File: config.mk
export PLATFORM = ihp-sg13g2
export DESIGN_NAME = muldiv_sequencer_flat
export DESIGN_NICKNAME = d
export VERILOG_FILES = /design/src/rtl/muldiv_pkg.sv /design/src/rtl/muldiv_if.sv /design/src/rtl/muldiv_core.sv /design/src/rtl/muldiv_sequencer.sv /design/src/flat_wrapper.sv
export SDC_FILE = /design/constraint.sdc
export NUM_CORES = 1
export LEC_CHECK = 0
export BUFFER_PORTS_ARGS = -buffer_cell sg13g2_buf_1
export CAP_MARGIN = 20
export CORE_MARGIN = 20
export CORE_UTILIZATION = 55
export CTS_BUF_LIST = sg13g2_buf_8 sg13g2_buf_16
export CTS_CLUSTER_DIAMETER = 80
export DETAILED_ROUTE_END_ITERATION = 10
export PLACE_DENSITY = 0.81
export SKIP_CTS_REPAIR_TIMING = 1
export SYNTH_ARGS = -nofsm -noshare
export SYNTH_HDL_FRONTEND = slang
export SYNTH_HIERARCHICAL = 1
export SYNTH_SLANG_ARGS = --single-unit
File: constraint.sdc
create_clock -name Clock -period 5.1 [get_ports Clock]
set_input_delay 0.255 -clock Clock [delete_from_list [all_inputs] [get_ports Clock]]
set_output_delay 0.255 -clock Clock [all_outputs]
set_load 0.05 [all_outputs]
File: src/rtl/muldiv_pkg.sv
// -----------------------------------------------------------------------------
// muldiv_pkg
// Shared definitions for the multi-cycle multiply/divide sequencer:
//   WIDTH    operand width (only 32 is supported; HiLo is 2*WIDTH)
//   ITER     iterations per operation (equals WIDTH, one bit per cycle)
//   opCode_t MULT / MULTU / DIV / DIVU encodings as presented by EX
//   state_t  sequencer states
// -----------------------------------------------------------------------------
package muldiv_pkg;

    localparam int WIDTH = 32;
    localparam int ITER  = 32;

    typedef enum logic [1:0] {
        OP_MULT  = 2'b00,
        OP_MULTU = 2'b01,
        OP_DIV   = 2'b10,
        OP_DIVU  = 2'b11
    } opCode_t;

    typedef enum logic [1:0] {
        S_IDLE = 2'b00,
        S_RUN  = 2'b01,
        S_FIX  = 2'b10,
        S_DONE = 2'b11
    } state_t;

    function automatic logic opIsDiv(input opCode_t op);
        return (op == OP_DIV) || (op == OP_DIVU);
    endfunction

    function automatic logic opIsSigned(input opCode_t op);
        return (op == OP_MULT) || (op == OP_DIV);
    endfunction

endpackage

File: src/rtl/muldiv_if.sv
// -----------------------------------------------------------------------------
// muldiv_if
// Handshake and result bundle between the EX stage (master) and the muldiv
// sequencer (slave).
//   Start       EX holds a valid muldiv instruction this cycle
//   Flush       EX instruction is squashed (qualifies Start)
//   Op          operation code (see muldiv_pkg::opCode_t)
//   OpA, OpB    forwarded rs / rt values
//   HiLoAccess  EX instruction is mfhi, mflo, mthi or mtlo
//   Stall       hold PC, IF/ID and ID/EX; bubble into EX/MEM
//   Busy        sequencer is not idle
//   HiLoEn      one-cycle HiLo write strobe
//   HiLoWrite   result as {Hi, Lo}
//   DivByZero   divide had a zero divisor (valid with HiLoEn)
// -----------------------------------------------------------------------------
interface muldiv_if;
    import muldiv_pkg::*;

    logic                 Start;
    logic                 Flush;
    logic [1:0]           Op;
    logic [WIDTH-1:0]     OpA;
    logic [WIDTH-1:0]     OpB;
    logic                 HiLoAccess;
    logic                 Stall;
    logic                 Busy;
    logic                 HiLoEn;
    logic [2*WIDTH-1:0]   HiLoWrite;
    logic                 DivByZero;

    modport master (
        output Start, Flush, Op, OpA, OpB, HiLoAccess,
        input  Stall, Busy, HiLoEn, HiLoWrite, DivByZero
    );

    modport slave (
        input  Start, Flush, Op, OpA, OpB, HiLoAccess,
        output Stall, Busy, HiLoEn, HiLoWrite, DivByZero
    );

endinterface

File: src/rtl/muldiv_core.sv
// -----------------------------------------------------------------------------
// muldiv_core
// Iterative datapath: shift-add multiply and restoring divide, one bit per
// step, operating on magnitudes, followed by a single sign-fixup cycle.
//   Clock     system clock, rising edge
//   load      capture operands (magnitudes, signs, zero-divisor flag)
//   step      perform one iteration
//   fix       apply sign fixup / divide-by-zero result
//   isDiv     operation is a divide (sampled with load)
//   isSigned  operation is signed (sampled with load)
//   opA, opB  raw operands
//   result    {Hi, Lo}: product, or {remainder, quotient}
//   divZero   captured divisor was zero on a divide
// Datapath registers carry no reset; the sequencer gates what leaves the block.
// -----------------------------------------------------------------------------
module muldiv_core
    import muldiv_pkg::*;
(
    input  logic                 Clock,
    input  logic                 load,
    input  logic                 step,
    input  logic                 fix,
    input  logic                 isDiv,
    input  logic                 isSigned,
    input  logic [WIDTH-1:0]     opA,
    input  logic [WIDTH-1:0]     opB,
    output logic [2*WIDTH-1:0]   result,
    output logic                 divZero
);

    localparam int W = WIDTH;

    // acc holds {product_hi, multiplier/product_lo} for multiply and
    // {remainder, dividend/quotient} for divide.
    logic [2*W-1:0] acc;
    logic [W-1:0]   operand;     // multiplicand or divisor magnitude
    logic [W-1:0]   origA;       // unmodified dividend, returned as Hi on /0
    logic           divMode;
    logic           negMain;     // negate product or quotient
    logic           negRem;      // remainder follows dividend sign
    logic           zeroDivisor;

    logic [W:0]     mulSum;
    logic [W:0]     remShift;
    logic [W:0]     trial;

    // Magnitude of a signed value; 0x80000000 maps to itself, which is the
    // correct unsigned magnitude 2^31.
    function automatic logic [W-1:0] magnitude(input logic signed [W-1:0] v,
                                               input logic useSign);
        logic signed [W-1:0] negV;
        negV = -v;
        return (useSign && v[W-1]) ? negV : v;
    endfunction

    function automatic logic [W-1:0] negWord(input logic [W-1:0] v);
        return ~v + 1'b1;
    endfunction

    function automatic logic [2*W-1:0] negDword(input logic [2*W-1:0] v);
        return ~v + 1'b1;
    endfunction

    // Carry out of the upper half is kept: it becomes the new MSB on shift.
    assign mulSum   = {1'b0, acc[2*W-1:W]} + {1'b0, operand};
    // Remainder after the left shift can reach W+1 bits before the trial.
    assign remShift = acc[2*W-1:W-1];
    assign trial    = remShift - {1'b0, operand};

    always_ff @(posedge Clock) begin
        if (load) begin
            divMode     <= isDiv;
            negMain     <= isSigned & (opA[W-1] ^ opB[W-1]);
            negRem      <= isSigned & opA[W-1];
            zeroDivisor <= isDiv & (opB == '0);
            origA       <= opA;
            if (isDiv) begin
                acc     <= {{W{1'b0}}, magnitude(opA, isSigned)};
                operand <= magnitude(opB, isSigned);
            end else begin
                acc     <= {{W{1'b0}}, magnitude(opB, isSigned)};
                operand <= magnitude(opA, isSigned);
            end
        end else if (step) begin
            if (divMode) begin
                if (!trial[W]) begin
                    acc <= {trial[W-1:0], acc[W-2:0], 1'b1};
                end else begin
                    acc <= {acc[2*W-2:0], 1'b0};
                end
            end else begin
                if (acc[0]) begin
                    acc <= {mulSum, acc[W-1:1]};
                end else begin
                    acc <= {1'b0, acc[2*W-1:1]};
                end
            end
        end else if (fix) begin
            if (divMode) begin
                if (zeroDivisor) begin
                    acc <= {origA, {W{1'b1}}};
                end else begin
                    acc[2*W-1:W] <= negRem  ? negWord(acc[2*W-1:W]) : acc[2*W-1:W];
                    acc[W-1:0]   <= negMain ? negWord(acc[W-1:0])   : acc[W-1:0];
                end
            end else if (negMain) begin
                acc <= negDword(acc);
            end
        end
    end

    assign result  = acc;
    assign divZero = zeroDivisor;

endmodule

File: src/rtl/muldiv_sequencer.sv
// -----------------------------------------------------------------------------
// muldiv_sequencer
// Multi-cycle MULT/MULTU/DIV/DIVU sequencer beside the EX-stage ALU. Owns all
// muldiv writes into HiLo and stalls the pipeline front on collisions.
//   Clock  system clock, rising edge
//   Reset  synchronous, active-low reset
//   bus    muldiv_if.slave: Start/Flush/Op/OpA/OpB/HiLoAccess in,
//          Stall/Busy/HiLoEn/HiLoWrite/DivByZero out
// Timing: Start accepted in cycle k -> RUN k+1..k+32, FIX k+33,
// DONE (HiLoEn) k+34, IDLE k+35.
// -----------------------------------------------------------------------------
module muldiv_sequencer
    import muldiv_pkg::*;
(
    input  logic     Clock,
    input  logic     Reset,
    muldiv_if.slave  bus
);

    localparam int CNT_W = $clog2(ITER);

    state_t              state;
    state_t              stateNext;
    logic [CNT_W-1:0]    count;
    logic                load;
    logic                step;
    logic                fix;
    logic                busy;
    logic                hiLoEn;
    opCode_t             op;
    logic [2*WIDTH-1:0]  coreResult;
    logic                coreDivZero;

    assign op = opCode_t'(bus.Op);

    always_ff @(posedge Clock) begin
        if (!Reset) begin
            state <= S_IDLE;
            count <= '0;
        end else begin
            state <= stateNext;
            if (load) begin
                count <= CNT_W'(ITER - 1);
            end else if (step) begin
                count <= count - 1'b1;
            end
        end
    end

    // Flush only qualifies a new Start; an operation already running belongs
    // to a committed instruction and always completes.
    always_comb begin
        stateNext = state;
        load      = 1'b0;
        step      = 1'b0;
        fix       = 1'b0;
        case (state)
            S_IDLE: begin
                if (bus.Start && !bus.Flush) begin
                    load      = 1'b1;
                    stateNext = S_RUN;
                end
            end
            S_RUN: begin
                step = 1'b1;
                if (count == '0) begin
                    stateNext = S_FIX;
                end
            end
            S_FIX: begin
                fix       = 1'b1;
                stateNext = S_DONE;
            end
            S_DONE: begin
                stateNext = S_IDLE;
            end
            default: begin
                stateNext = S_IDLE;
            end
        endcase
    end

    muldiv_core u_core (
        .Clock    (Clock),
        .load     (load),
        .step     (step),
        .fix      (fix),
        .isDiv    (opIsDiv(op)),
        .isSigned (opIsSigned(op)),
        .opA      (bus.OpA),
        .opB      (bus.OpB),
        .result   (coreResult),
        .divZero  (coreDivZero)
    );

    assign busy   = (state != S_IDLE);
    assign hiLoEn = (state == S_DONE);

    // Stall covers DONE as well: HiLo only takes the new value at the end of
    // DONE, so an mfhi/mflo in that cycle would read the stale contents.
    assign bus.Busy      = busy;
    assign bus.Stall     = busy & (bus.Start | bus.HiLoAccess);
    assign bus.HiLoEn    = hiLoEn;
    assign bus.HiLoWrite = hiLoEn ? coreResult : '0;
    assign bus.DivByZero = hiLoEn & coreDivZero;

endmodule

File: src/flat_wrapper.sv
// flat-port wrapper written by rule: the top's interface ports become plain ports
module muldiv_sequencer_flat import muldiv_pkg::*;
  (Clock, Reset, bus_Start, bus_Flush, bus_Op, bus_OpA, bus_OpB, bus_HiLoAccess, bus_Stall, bus_Busy, bus_HiLoEn, bus_HiLoWrite, bus_DivByZero);
  muldiv_if bus_i ();
  input  logic Clock;
  input  logic Reset;
  input wire logic [$bits(bus_i.Start)-1:0] bus_Start;
  input wire logic [$bits(bus_i.Flush)-1:0] bus_Flush;
  input wire logic [$bits(bus_i.Op)-1:0] bus_Op;
  input wire logic [$bits(bus_i.OpA)-1:0] bus_OpA;
  input wire logic [$bits(bus_i.OpB)-1:0] bus_OpB;
  input wire logic [$bits(bus_i.HiLoAccess)-1:0] bus_HiLoAccess;
  output wire logic [$bits(bus_i.Stall)-1:0] bus_Stall;
  output wire logic [$bits(bus_i.Busy)-1:0] bus_Busy;
  output wire logic [$bits(bus_i.HiLoEn)-1:0] bus_HiLoEn;
  output wire logic [$bits(bus_i.HiLoWrite)-1:0] bus_HiLoWrite;
  output wire logic [$bits(bus_i.DivByZero)-1:0] bus_DivByZero;
  assign bus_i.Start = bus_Start;
  assign bus_i.Flush = bus_Flush;
  assign bus_i.Op = bus_Op;
  assign bus_i.OpA = bus_OpA;
  assign bus_i.OpB = bus_OpB;
  assign bus_i.HiLoAccess = bus_HiLoAccess;
  assign bus_Stall = bus_i.Stall;
  assign bus_Busy = bus_i.Busy;
  assign bus_HiLoEn = bus_i.HiLoEn;
  assign bus_HiLoWrite = bus_i.HiLoWrite;
  assign bus_DivByZero = bus_i.DivByZero;
  muldiv_sequencer u_core (.Clock(Clock), .Reset(Reset), .bus(bus_i));
endmodule
== Yosys cells after proc, flatten, opt, wreduce, memory -nomap -nowiden ==
Index checks and enable logic that the tools add are counted.
Widths: inputs -> output; s select.
Storage, ports and cells
  flip-flop bits (word level): 139
  bits in latches: 0
  RAM bits: 0
  ROM bits: 0
  input bits: 71
  output and inout port bits: 68
  logic and storage cells: 79
  memories kept: 0
Operators by class
  $add $sub $neg: 8
  multipliers: 0
  div/mod/pow operators: 0
  magnitude comparators: 0
  eq/ne operators: 8
  shifts and indexed selects: 0
  multiplexer cells: 25
  bitwise gates (word level): 10
  reductions and logical operators: 18
Operator list (count)
  $mux 64: 10
  $mux 32: 6
  $add 32x1->32 const B: 2
  $add 64x1->64 const B: 1
  $neg 32->32: 2
  $not 32->32: 2
  $not 64->64: 1
  $add 32x32->33: 1
  $sub 33x32->33: 1
  $logic_not 32->1: 1
  $mux 5: 2
  $eq 2x2->1 const B: 4
  $pmux 2 s4: 1
  $reduce_bool 4->1: 2
  $reduce_and 3->1: 2
  $and 1x1->1: 5
  $logic_not 5->1: 1
  $ne 5x3->1 const B: 1
  $sub 5x1->5 const B: 1
  $logic_not 2->1: 2
  $mux 1: 4
  $mux 2: 2
  $ne 2x2->1 const B: 2
  $reduce_bool 2->1: 2
  8 further kinds: 11

== Longest topological paths before layout ==
Gate-level depths: netlist of run 1.
  depth in word-level cells: 8
  mapped depth: 19
  gate-level depth less buffers: 13

== Modules after synthesis ==
The synthesis of run 1 kept the hierarchy.
By module, submodules not included
  muldiv_core: times used 1, cells an instance 2225, area an instance 26477.7 µm², sequential area each 6466.5 µm²
  muldiv_sequencer: times used 1, cells an instance 129, area an instance 1660.1 µm², sequential area each 342.9 µm²

== Worst setup path before layout of run 1 ==
Ideal clock, no wire load.
  path type: input to register
  from: input port bus_OpB[0]
  to: register u_core.u_core.operand[30]
  setup time: 139 ps
  arrival time: 2406 ps
  data required time: 4961 ps
  setup slack: 2554 ps
  stages on the path: 19
  buffers on the path: 6
  path through: buf_8 or4_1 buf_4 nor4_2 nand3b_1 nor4_2 and2_1 buf_2 nand3_1 or3_1 buf_4 or4_1 buf_4 or4_1 buf_4 o21ai_1 xnor2_1 nor2b_1 a221oi_1
On the way
  word-level cells in the longest chain between the ends: 3
Ends and longest elaborated chain
  from (decl): RTL line flat_wrapper.sv:11  | input wire logic [$bits(bus_i.OpB)-1:0] bus_OpB;
  $neg 32->32: RTL line muldiv_core.sv:52  | negV = -v;
  $mux 32: RTL line muldiv_core.sv:53  | return (useSign && v[W-1]) ? negV : v;
  $mux 32: RTL line muldiv_core.sv:77  | if (isDiv) begin
  to (signal assigned): RTL line muldiv_core.sv:79  | operand <= magnitude(opB, isSigned);
  to (signal assigned): RTL line muldiv_core.sv:82  | operand <= magnitude(opA, isSigned);
  to (decl): RTL line muldiv_core.sv:36  | logic [W-1:0] operand;
No other way between the ends.
A chain may end at the register's enable or synchronous reset.

== Worst setup path after layout of run 1 ==
  from: register u_core.u_core.operand[0]
  to: register u_core.u_core.acc[35] (netlist: u_core/u_core/result[35])
On the way
  word-level cells in the longest chain between the ends: 5
  elaborated cells on any way between the ends: 7
  classes of those cells: add/sub: 2; mux: 5
Ends and longest elaborated chain
  $sub 33x32->33 / $add 32x32->33 (equally long branches): RTL line muldiv_core.sv:68, muldiv_core.sv:65
  $mux 64, on equally long branches: RTL line muldiv_core.sv:86, muldiv_core.sv:92
  $mux 64 (*): RTL line muldiv_core.sv:85  | if (divMode) begin
  $mux 64 (*): RTL line muldiv_core.sv:84  | end else if (step) begin
  $mux 64 (*): RTL line muldiv_core.sv:71  | if (load) begin
  to (signal assigned): RTL line muldiv_core.sv:78  | acc <= {{W{1'b0}}, magnitude(opA, isSigned)};
  to (signal assigned): RTL line muldiv_core.sv:87  | acc <= {trial[W-1:0], acc[W-2:0], 1'b1};
  to (signal assigned): RTL line muldiv_core.sv:89  | acc <= {acc[2*W-2:0], 1'b0};
  to (decl): RTL line muldiv_core.sv:35  | logic [2*W-1:0] acc;
Every way passes the cells marked *; elsewhere a longest branch is shown, timed or not.

==> results of run 1 <==
area by class of cell:
type,count,area (sq um),area share
Sequential cell,139,6810,0.221
Tie cell,139,1010,0.0328
Clock buffer,49,1500,0.0489
Multi-Input combinational cell,1835,18400,0.598
Clock inverter,11,59.9,0.00195
Timing Repair Buffer,348,2530,0.0821
Inverter,80,441,0.0143
metrics by stage:
step | hold WS, ns | instance area [sq um] | power (mW)
2_1_floorplan | 0.271 | 29100 | 4.86
3_3_place_gp | 0.298 | 29200 | 5.49
3_5_place_dp | 0.306 | 29200 | 5.59
4_1_cts | 0.0357 | 30700 | 7.00
5_1_grt | 0.0389 | 30700 | 7.51
6_report | 0.0800 | 30700 | 7.12
sequential cells by signal (all words and copies together) (netlist names):
signal and count:
u_core/u_core/negMain 1, u_core/count 5, u_core/u_core/result 64, u_core/u_core/operand 32, u_core/state 2, u_core/u_core/divMode 1, u_core/u_core/divZero 1, u_core/u_core/origA 32
u_core/u_core/negRem 1
logic make-up after synthesis:
| group | count (synthesis) | share of synthesized area |
|---|---|---|
| flops | 139 | 0.242 |
| buf+inv | 378 | 0.104 |
| other cells | 2 | 0.000516 |
| compound gates | 623 | 0.221 |
| mux | 66 | 0.0426 |
| simple gates | 963 | 0.296 |
| xor+xnor | 183 | 0.0944 |
report_power, final:
part | internal (mW) | switching (mW) | total, mW
registers | 2.00 | 0.373 | 2.37
logic | 1.31 | 2.05 | 3.36
clock network | 0.937 | 0.442 | 1.38
metal layers:
metal,vias up,wire length (um),GRT usage
Metal1,8416,-,-
Metal2,8224,34100,0.338
Metal3,1195,32700,0.212
Metal4,22,8460,0.0150
Metal5,-,181,0
cells in the final DEF (no fill, tap or decap), drive strengths merged, types with 15 or more instances in the layout:
master / synthesis / layout
buf: 298 / 397
tiehi: 2 / 139
a221oi: 61 / 61
or2: 33 / 33
nor2b: 31 / 31
xnor2: 129 / 129
a21o: 43 / 43
nor2: 194 / 194
nand2: 267 / 267
o21ai: 269 / 269
nor4: 25 / 25
inv: 80 / 91
xor2: 54 / 54
a21oi: 206 / 206
nand3b: 15 / 15
nand2b: 80 / 80
nand3: 68 / 68
mux2: 66 / 66
a22oi: 44 / 44
dfrbpq: 139 / 139
nor3: 73 / 73
nand4: 33 / 33
and2: 106 / 106
worst max-delay path: cells and delay by family (launching register included):
family          cells  cell delay, ns
compound gates      8            1.46
xor+xnor            1            0.10
buf+inv             3            0.55
flops               1            0.25
simple gates        4            0.60
how the worst max path moves through the flow:
stage,endpoint,slack (ns)
2_1_floorplan,u_core/u_core/operand[30]$_DFFE_PP_,2.55
3_3_place_gp,u_core/u_core/result[33]$_SDFFCE_PP0P_,2.21
3_5_place_dp,u_core/u_core/result[35]$_SDFFCE_PP0P_,2.08
4_1_cts,u_core/u_core/result[35]$_SDFFCE_PP0P_,2.04
5_1_grt,u_core/u_core/result[38]$_SDFFCE_PP0P_,1.65
6_report,u_core/u_core/result[35]$_SDFFCE_PP0P_,1.99
==> flow_summary_export.csv, run 1 <==
group,metric,value,unit
outcome,status,"finished, violations left",
outcome,violations,"fanout limit",
place,place_inst,2541,
hold_path,hp-class,"in -> reg",
route,vias,17900,
grt,grt_pass1_wl,115,mm
setup_path,worstPathRequired,5.33,ns
power,leakagePower,1380,nW
finish,area_delta_synth_final,9.26,%
synth,ys_ff_latch,139,
setup_path,r2r_cells,16,
synth,yosys_warnings,5,
route,first_pass_iters,5,
cts,cts_max_path_buffers,3,
hold_path,min_from,"Reset",
setup_path,critPathLaunchType,"flop",
route,vias_per_cell,6.87,
route,wl_per_cell,29.0,um
setup_path,crit_path_max_fanout,8,
finish,fill_cells,2750,
synth,synth_cell_types,37,
grt,globalRouteOverflowTotal,0,
finish,fin_util,0.611,
power,cellPowerDensity,231,nW/um^2
setup_path,worstPathArrival,3.34,ns
synth,netlist_instances,2354,
cts,root_buffer,"buf_8",
sta,drv_fanout,1,
sta,fin_ws,1.99,ns
power,peakVddDrop,5430,uV
finish,final_cells,2601,
synth,ys.flop_type,"dfrbpq_1",
cts,cts_buffers,49,
cts,clkSinkCount,139,
place,dp_hpwl,60.7,mm
flow_run,cap_violations,0,
synth,yosysTopAreaCell,"dfrbpq_1",
sta,finalCriticalPeriod,3.11,ns
sta,period_share,0.610,
floorplanning,die_height,266,um
place,dpl_worst_slack,2.08,ns
finish,drive_gt1_frac,0.0238,
place,portBuffers,138,
floorplanning,start_util,0.559,
route,drtIter0Drc,1534,
sta,finClkSkew,0.0158,ns
grt,antenna_found_initial,0,
setup_path,timing.rr.start,"u_core/u_core/operand[0]$_DFFE_PP_",
route,routed_wl,75.5,mm
grt,grt.total_usage,0.138,
grt,grt_pass1_vias,16600,
sta,relSlewSlack,0.800,
cts,clock_latency,0.38,ns
setup_path,rr_endpoint,"u_core/u_core/result[35]$_SDFFCE_PP0P_",
setup_path,critPathLaunch,"u_core/u_core/operand[0]$_DFFE_PP_",
cts,clk_pin_slew_worst_paths,0.03,ns
sta,setup_viol,0,
route,drc_errors,0,
hold_path,whs_path_depth,3,
synth,ys_top_cells_by_count,"o21ai_1, buf_1, nand2_1, a21oi_1, nor2_1",
synth,yosysSeqAreaShare,0.242,
synth,syn_area,28100,sq um
synth,synth.most_common_cell,"o21ai_1",
setup_path,r2r_slack,1.99,ns
sta,drv_slew,0,
setup_path,path_cells,"nor2b_1 > a221oi_1 > a21o_1 > o21ai_1 > a21oi_1 > o21ai_1 > nand3_1 > a221oi_1 > nor3_1 > buf_1 > buf_1 > buf_1 > nand2_1 > xnor2_1 > a22oi_1 > o21ai_1",
finish,num_antenna_cells,0,
floorplanning,core.rowCount,59,
floorplanning,tap_cells,0,
sta,worst_pin_slew,0.501,ns
setup_path,cp_slowest_cell,"a221oi_1",
synth,avgSynthCellArea,12.0,sq um
sta,rsz0062_at_grt,"false",
sta,setup_tns,0,ns
floorplanning,pin_count,139,
floorplanning,dieArea,70900,sq um
place,place_congestion,0.576,
grt,grt_max_degree,17,
setup_path,path_class,"reg -> reg",
setup_path,critPathMaxStageDelay,0.28,ns
floorplanning,die_w,266,um
synth,synth.area.top_cells,"dfrbpq_1, o21ai_1, buf_1, nand2_1, xnor2_1",
hold_path,hold_end,"u_core/count[0]$_SDFFE_PN0P_",
floorplanning,core,50300,sq um
cts,cts_tree,"built",
sta,fmax,0.322,GHz
synth,synth_top_area_share,0.242,
cts,cts_max_level,5,
sta,hold_viol_final,0,
route,ant_nets,0,
finish,layout.nets,2663,
setup_path,worstSetupEndpointType,"flop",
No activity file was read; power rests on OpenSTA's default activity.
==> run 2: changes to the inputs <==
--- a/config.mk
+++ b/config.mk
@@ -12,7 +12,7 @@
 export CTS_BUF_LIST = sg13g2_buf_8 sg13g2_buf_16
 export CTS_CLUSTER_DIAMETER = 80
 export DETAILED_ROUTE_END_ITERATION = 10
-export PLACE_DENSITY = 0.81
+export PLACE_DENSITY = 0.84
 export SKIP_CTS_REPAIR_TIMING = 1
 export SYNTH_ARGS = -nofsm -noshare
 export SYNTH_HDL_FRONTEND = slang
==> constraint.sdc (replaced) <==
create_clock -name Clock -period 2.6 [get_ports Clock]
set_input_delay 0.13 -clock Clock [delete_from_list [all_inputs] [get_ports Clock]]
set_output_delay 0.13 -clock Clock [all_outputs]
set_load 0.05 [all_outputs]
==> run 2 against run 1 <==
Compared with the run above:
- the run still ends with fanout limit unresolved
- critical path depth decreased by 1
- clock skew decreased by 0.0051 ns
- maximum frequency increased by 21%
- global-route usage increased by 0.10 points
- non-clock buffer count increased by 70
- sequential power increased by 96%
- count of clock-buffer cells in the layout unchanged
- core utilization increased by 1.5 points
- clock power increased by 94%
- total power increased by 100%
==> flow_summary_export.csv, run 2 (synthesis results as in run 1) <==
group,metric,value,unit
outcome,status,"finished, violations left",
outcome,violations,"fanout limit",
place,dpl_worst_slack,-0.0749,ns
sta,setup_viol,0,
setup_path,crit_path_max_fanout,8,
floorplanning,tap_cells,0,
setup_path,path_class,"reg -> reg",
finish,fill_cells,2676,
place,place_inst,2587,
route,vias_per_cell,6.87,
grt,grt_pass1_wl,115,mm
cts,clkSinkCount,139,
grt,globalRouteOverflowTotal,0,
cts,cts_max_path_buffers,3,
sta,fmax,0.390,GHz
finish,num_antenna_cells,0,
setup_path,critPathLaunchType,"flop",
flow_run,cap_violations,0,
sta,drv_slew,0,
floorplanning,core.rowCount,59,
finish,layout_commonest_cell,"buf_1",
cts,root_buffer,"buf_8",
place,portBuffers,138,
setup_path,critPathLaunch,"u_core/u_core/operand[0]$_DFFE_PP_",
cts,cts_tree,"built",
finish,final_cell_mix,"buf_1, o21ai_1, nand2_1, a21oi_1, nor2_1",
place,place_area,29600,sq um
setup_path,timing.rr.start,"u_core/u_core/operand[0]$_DFFE_PP_",
grt,grt_max_degree,17,
floorplanning,start_util,0.559,
route,dr_wl_metal3,33.5,mm
setup_path,r2r_cells,15,
floorplanning,dieArea,70900,sq um
power,leakagePower,1340,nW
setup_path,worstPathRequired,2.82,ns
route,wl_per_cell,28.8,um
finish,final_cells,2671,
floorplanning,die_w,266,um
sta,drv_fanout,1,
route,ant_nets,0,
grt,grt_pass1_vias,16600,
sta,finClkSkew,0.0107,ns
grt,grt.total_usage,0.139,
hold_path,whs_path_depth,2,
finish,fin_util,0.627,
sta,worst_pin_slew,0.618,ns
place,dp_hpwl,61.7,mm
route,wl_metal2,34.2,mm
finish,largest_register_ffs,64,
floorplanning,die_height,266,um
finish,drive_gt1_frac,0.0367,
place,place_congestion,0.566,
finish,layout.nets,2733,
route,vias,18400,
setup_path,worstPathArrival,2.78,ns
setup_path,worstSetupEndpointType,"flop",
sta,hold_viol_final,0,
sta,setup_tns,0,ns
route,first_pass_iters,5,
sta,finalCriticalPeriod,2.57,ns
grt,antenna_found_initial,0,
power,peakVddDrop,8150,uV
cts,clk_pin_slew_worst_paths,0.03,ns
sta,relSlewSlack,0.754,
route,drc_errors,0,
setup_path,r2r_slack,0.03,ns
route,wl_metal4,9.02,mm
floorplanning,pin_count,139,
route,routed_wl,76.9,mm
finish,area_delta_synth_final,12.0,%
sta,period_share,0.987,
hold_path,hp-class,"in -> reg",
finish,final_cell_area,31500,sq um
hold_path,hold_end,"u_core/u_core/origA[6]$_DFFE_PP_",
cts,cts_max_level,5,
route,drtIter0Drc,1734,
power,cellPowerDensity,452,nW/um^2
floorplanning,core,50300,sq um
cts,clock_latency,0.38,ns
setup_path,rr_endpoint,"u_core/u_core/result[60]$_SDFFCE_PP0P_",
cts,cts_buffers,49,
sta,fin_ws,0.0349,ns
hold_path,min_from,"bus_OpA[6]",
## run 2: cell types whose count changed in the layout (fill, tap and decap cells not counted), moves of 2 or more
cell	before	now
dlygate4sd3_1	0	16
nor2b_2	0	2
nor2_2	2	4
nor3_1	73	68
dfrbpq_1	139	136
nor2_1	192	190
nor2b_1	31	29
buf_1	348	381
nor3_2	0	5
dfrbpq_2	0	3
buf_2	0	19
## run 2: worst max path at each step
stage                                                   endpoint  slack, ns  cells after the start
final                     u_core/u_core/result[60]$_SDFFCE_PP0P_       0.03                     15
after global routing      u_core/u_core/result[59]$_SDFFCE_PP0P_      -0.07                     16
after CTS                 u_core/u_core/result[33]$_SDFFCE_PP0P_      -0.05                     15
after detailed placement      u_core/u_core/result[31]$_DFFE_PP_      -0.07                     14
after global placement       u_core/u_core/operand[30]$_DFFE_PP_       0.09                     14
after floorplan              u_core/u_core/operand[30]$_DFFE_PP_       0.18                     19
## run 2: critical path, stage by stage, from the launching register on
cell and delay [ns]:
dfrbpq_1 0.24, nor2b_2 0.18, a221oi_1 0.14, a21o_1 0.21
o21ai_1 0.14, buf_2 0.12, a21oi_2 0.09, o21ai_1 0.13
and3_1 0.20, a21oi_1 0.13, nor3_2 0.14, buf_8 0.12
buf_1 0.18, o21ai_1 0.10, xor2_1 0.11, a221oi_1 0.16
## run 2: stage by stage
stage          power, mW  hold slack, ns
2_1_floorplan       9.54           0.229
3_3_place_gp        10.9           0.291
3_5_place_dp        11.1           0.301
4_1_cts             13.9         -0.0451
5_1_grt             15.0        0.000484
6_report            14.2          0.0115
## run 2: metal layers
layer	GRT usage	share of wire
Metal5	0	0.0033
Metal4	0.0136	0.12
Metal3	0.216	0.43
Metal2	0.339	0.44
## run 2: power by group
group,internal [mW],switching [mW]
Combinational,2.74,4.17
Sequential,3.93,0.718
Clock,1.84,0.846
Total,8.50,5.73
## run 2: layout make-up
cell class | count | area, sq um | area share
clock buffers | 49 | 1500 | 0.0477
inverters | 80 | 441 | 0.0140
clock inverters | 11 | 59.9 | 0.00190
repair buffers | 418 | 3240 | 0.103
multi-input cells | 1835 | 18500 | 0.586
flip-flops and latches | 139 | 6810 | 0.216
tie cells | 139 | 1010 | 0.0320
==> run 3: changes to the inputs <==
--- a/config.mk
+++ b/config.mk
@@ -16,5 +16,4 @@
 export SKIP_CTS_REPAIR_TIMING = 1
 export SYNTH_ARGS = -nofsm -noshare
 export SYNTH_HDL_FRONTEND = slang
-export SYNTH_HIERARCHICAL = 1
 export SYNTH_SLANG_ARGS = --single-unit
==> run 3 against run 2 <==
Compared with the run above:
- maximum frequency fell by 0.81%
- sequential share of layout area increased by 0.83 points
- combinational power fell by 3%
- final area down 3.6%
- clock skew increased by 0.0010 ns
- the flow still finishes with violations (fanout limit)
- die area down 3.7%
==> flow_summary_export.csv, run 3 <==
group,metric,value,unit
finish,final_cell_mix,"buf_1, o21ai_1, nor2_1, nand2_1, a21oi_1",
floorplanning,pin_count,139,
route,drc_errors,0,
finish,layout_commonest_cell,"buf_1",
synth,ys_ff_latch,139,
cts,clk_pin_slew_worst_paths,0.03,ns
cts,cts_tree,"built",
setup_path,timing.rr.start,"u_core.u_core.operand[1]$_DFFE_PP_",
finish,final_cells,2563,
route,vias,17600,
power,p_comb_frac,0.482,
synth,netlist_instances,2253,
sta,worst_pin_slew,0.566,ns
finish,num_antenna_cells,0,
grt,grt_max_degree,17,
sta,setup_viol,0,
outcome,violations,"fanout limit",
route,routed_wl,76.2,mm
cts,clock_latency,0.38,ns
cts,root_buffer,"buf_8",
setup_path,critPathLaunchType,"flop",
floorplanning,dieArea,68300,sq um
sta,drv_slew,0,
sta,relSlewSlack,0.774,
synth,synth_top_area_share,0.253,
route,vias_per_cell,6.87,
sta,finalCriticalPeriod,2.59,ns
setup_path,crit_path_max_fanout,7,
finish,layout.nets,2625,
sta,drv_fanout,1,
power,swShare,0.396,
power,clockPowerShare,0.194,
cts,cts_buffers,49,
power,p_seq_frac,0.324,
place,place_inst,2477,
place,dpl_worst_slack,-0.0832,ns
sta,hold_viol_final,0,
synth,yosys_warnings,1,
finish,fill_cells,2488,
hold_path,hold_end,"u_core.u_core.origA[1]$_DFFE_PP_",
synth,syn_area,26900,sq um
synth,ys.flop_type,"dfrbpq_1",
route,ant_nets,0,
setup_path,worstSetupEndpointType,"flop",
flow_run,cap_violations,0,
place,portBuffers,138,
hold_path,min_from,"bus_OpA[1]",
finish,largest_register_ffs,64,
route,wl_per_cell,29.7,um
power,intPower,8.42,mW
finish,drive_gt1_frac,0.0375,
synth,yosysTopAreaCell,"dfrbpq_1",
sta,rsz0062_at_grt,"true",
route,drtIter0Drc,1815,
place,place_congestion,0.598,
finish,area_delta_synth_final,12.8,%
synth,ys_top_cells_by_count,"o21ai_1, buf_1, nor2_1, nand2_1, a21oi_1",
sta,period_share,0.995,
place,dp_hpwl,61.0,mm
floorplanning,core.rowCount,57,
setup_path,rr_endpoint,"u_core.u_core.result[51]$_SDFFCE_PP0P_",
setup_path,worstPathRequired,2.84,ns
hold_path,hp-class,"in -> reg",
outcome,status,"finished, violations left",
grt,antenna_found_initial,0,
cts,cts_max_path_buffers,3,
floorplanning,start_util,0.566,
setup_path,worstPathArrival,2.83,ns
synth,synth_cell_types,34,
power,peakVddDrop,8930,uV
setup_path,r2r_slack,0.01,ns
synth,synth.area.top_cells,"dfrbpq_1, o21ai_1, buf_1, xnor2_1, a21oi_1",
synth,yosysSeqAreaShare,0.253,
cts,cts_max_level,5,
power,leakagePower,1250,nW
hold_path,whs_path_depth,2,
power,finalPower,13.9,mW
sta,fin_ws,0.0141,ns
power,p_switching,5.53,mW
grt,grt.total_usage,0.141,
sta,finClkSkew,0.0117,ns
synth,avgSynthCellArea,12.0,sq um
grt,globalRouteOverflowTotal,0,
sta,fmax,0.387,GHz
route,first_pass_iters,5,
grt,grt_pass1_wl,112,mm
floorplanning,die_w,261,um
setup_path,path_class,"reg -> reg",
floorplanning,tap_cells,0,
power,cellPowerDensity,459,nW/um^2
synth,synth.most_common_cell,"o21ai_1",
cts,clkSinkCount,139,
grt,grt_pass1_vias,15800,
setup_path,r2r_cells,17,
floorplanning,core,47600,sq um
floorplanning,die_height,261,um
==> run 3: cell count changes after synthesis, sizes merged, moves of 14 or more <==
cell	before	now
xor2	54	37
nand4	33	17
a21oi	206	192
nor2	194	208
o21ai	269	288
nand2	267	202
nand3	68	48
==> run 3: cells by family (layout without fill, tap and decap cells) <==
group                     count (synthesis)  in the layout  synth area share
muxes                                    54             54            0.0364
DFF                                     139            139             0.253
AOI/OAI and AO/OA                       631            631             0.236
other                                     1            139          0.000270
and+or+nand+nor                         872            872             0.280
buffers and inverters                   390            562             0.106
xor gates and xnor gates                166            166            0.0895
==> run 3: worst max-delay path by stage <==
stage	cells after the start	start	slack [ns]	to
6_report	17	u_core.u_core.operand[1]$_DFFE_PP_	0.01	u_core.u_core.result[51]$_SDFFCE_PP0P_
5_1_grt	17	u_core.u_core.operand[1]$_DFFE_PP_	-0.12	u_core.u_core.result[50]$_SDFFCE_PP0P_
4_1_cts	16	u_core.u_core.operand[0]$_DFFE_PP_	-0.11	u_core.u_core.result[47]$_SDFFCE_PP0P_
3_5_place_dp	16	u_core.u_core.operand[0]$_DFFE_PP_	-0.08	u_core.u_core.result[47]$_SDFFCE_PP0P_
3_3_place_gp	13	u_core.u_core.operand[1]$_DFFE_PP_	0.06	u_core.u_core.result[62]$_SDFFCE_PP0P_
2_1_floorplan	21	u_core.u_core.operand[1]$_DFFE_PP_	0.22	u_core.u_core.result[49]$_SDFFCE_PP0P_
==> run 3: final cells by class <==
cell class	instances	area [sq um]	share of cell area
multi-input cells	1723	17300	0.570
flip-flops and latches	139	6820	0.224
repair buffers	417	3210	0.106
clock buffers	49	1500	0.0495
tie cells	139	1010	0.0332
inverters	85	466	0.0153
clock inverters	11	59.9	0.00197
==> run 3: routing by layer <==
metal / part of all wire / track usage / routed length [um] / vias up
Metal3: 0.43 / 0.219 / 33100 / 1396
Metal5: 0.0082 / 0.00100 / 628 / -
Metal1: - / - / - / 8199
Metal2: 0.43 / 0.334 / 32900 / 7927
Metal4: 0.13 / 0.0216 / 9600 / 77
==> run 3: power by group through the flow <==
stage | Clock (mW) | Sequential, mW | Combinational, mW
after floorplan | 0 | 3.98 | 5.16
after global placement | 0 | 4.48 | 5.97
after detailed placement | 0 | 4.51 | 6.19
after CTS | 2.68 | 4.49 | 6.26
after global routing | 2.78 | 4.59 | 7.24
final | 2.70 | 4.52 | 6.72
==> run 3: critical path, cell delays in order (launching register included) <==
cell	delay, ns
dfrbpq_2	0.21
nand2b_1	0.11
a221oi_1	0.22
o21ai_1	0.12
buf_2	0.12
a21o_1	0.14
o21ai_1	0.10
buf_2	0.13
o21ai_1	0.12
a221oi_1	0.20
or3_1	0.15
a21o_1	0.11
and4_2	0.21
buf_8	0.11
buf_1	0.13
or3_1	0.11
and3_1	0.12
o21ai_1	0.08
==> run 3: through the flow <==
step	util	area (sq um)	hold slack (ns)	setup TNS, ns
final	0.639	30400	0.0287	0
after global placement	0.598	28500	0.274	0
after CTS	0.631	30000	-0.117	-0.986
after detailed placement	0.598	28500	0.277	-0.547
after global routing	0.639	30400	0.0212	-1.61
after floorplan	-	27900	0.215	0
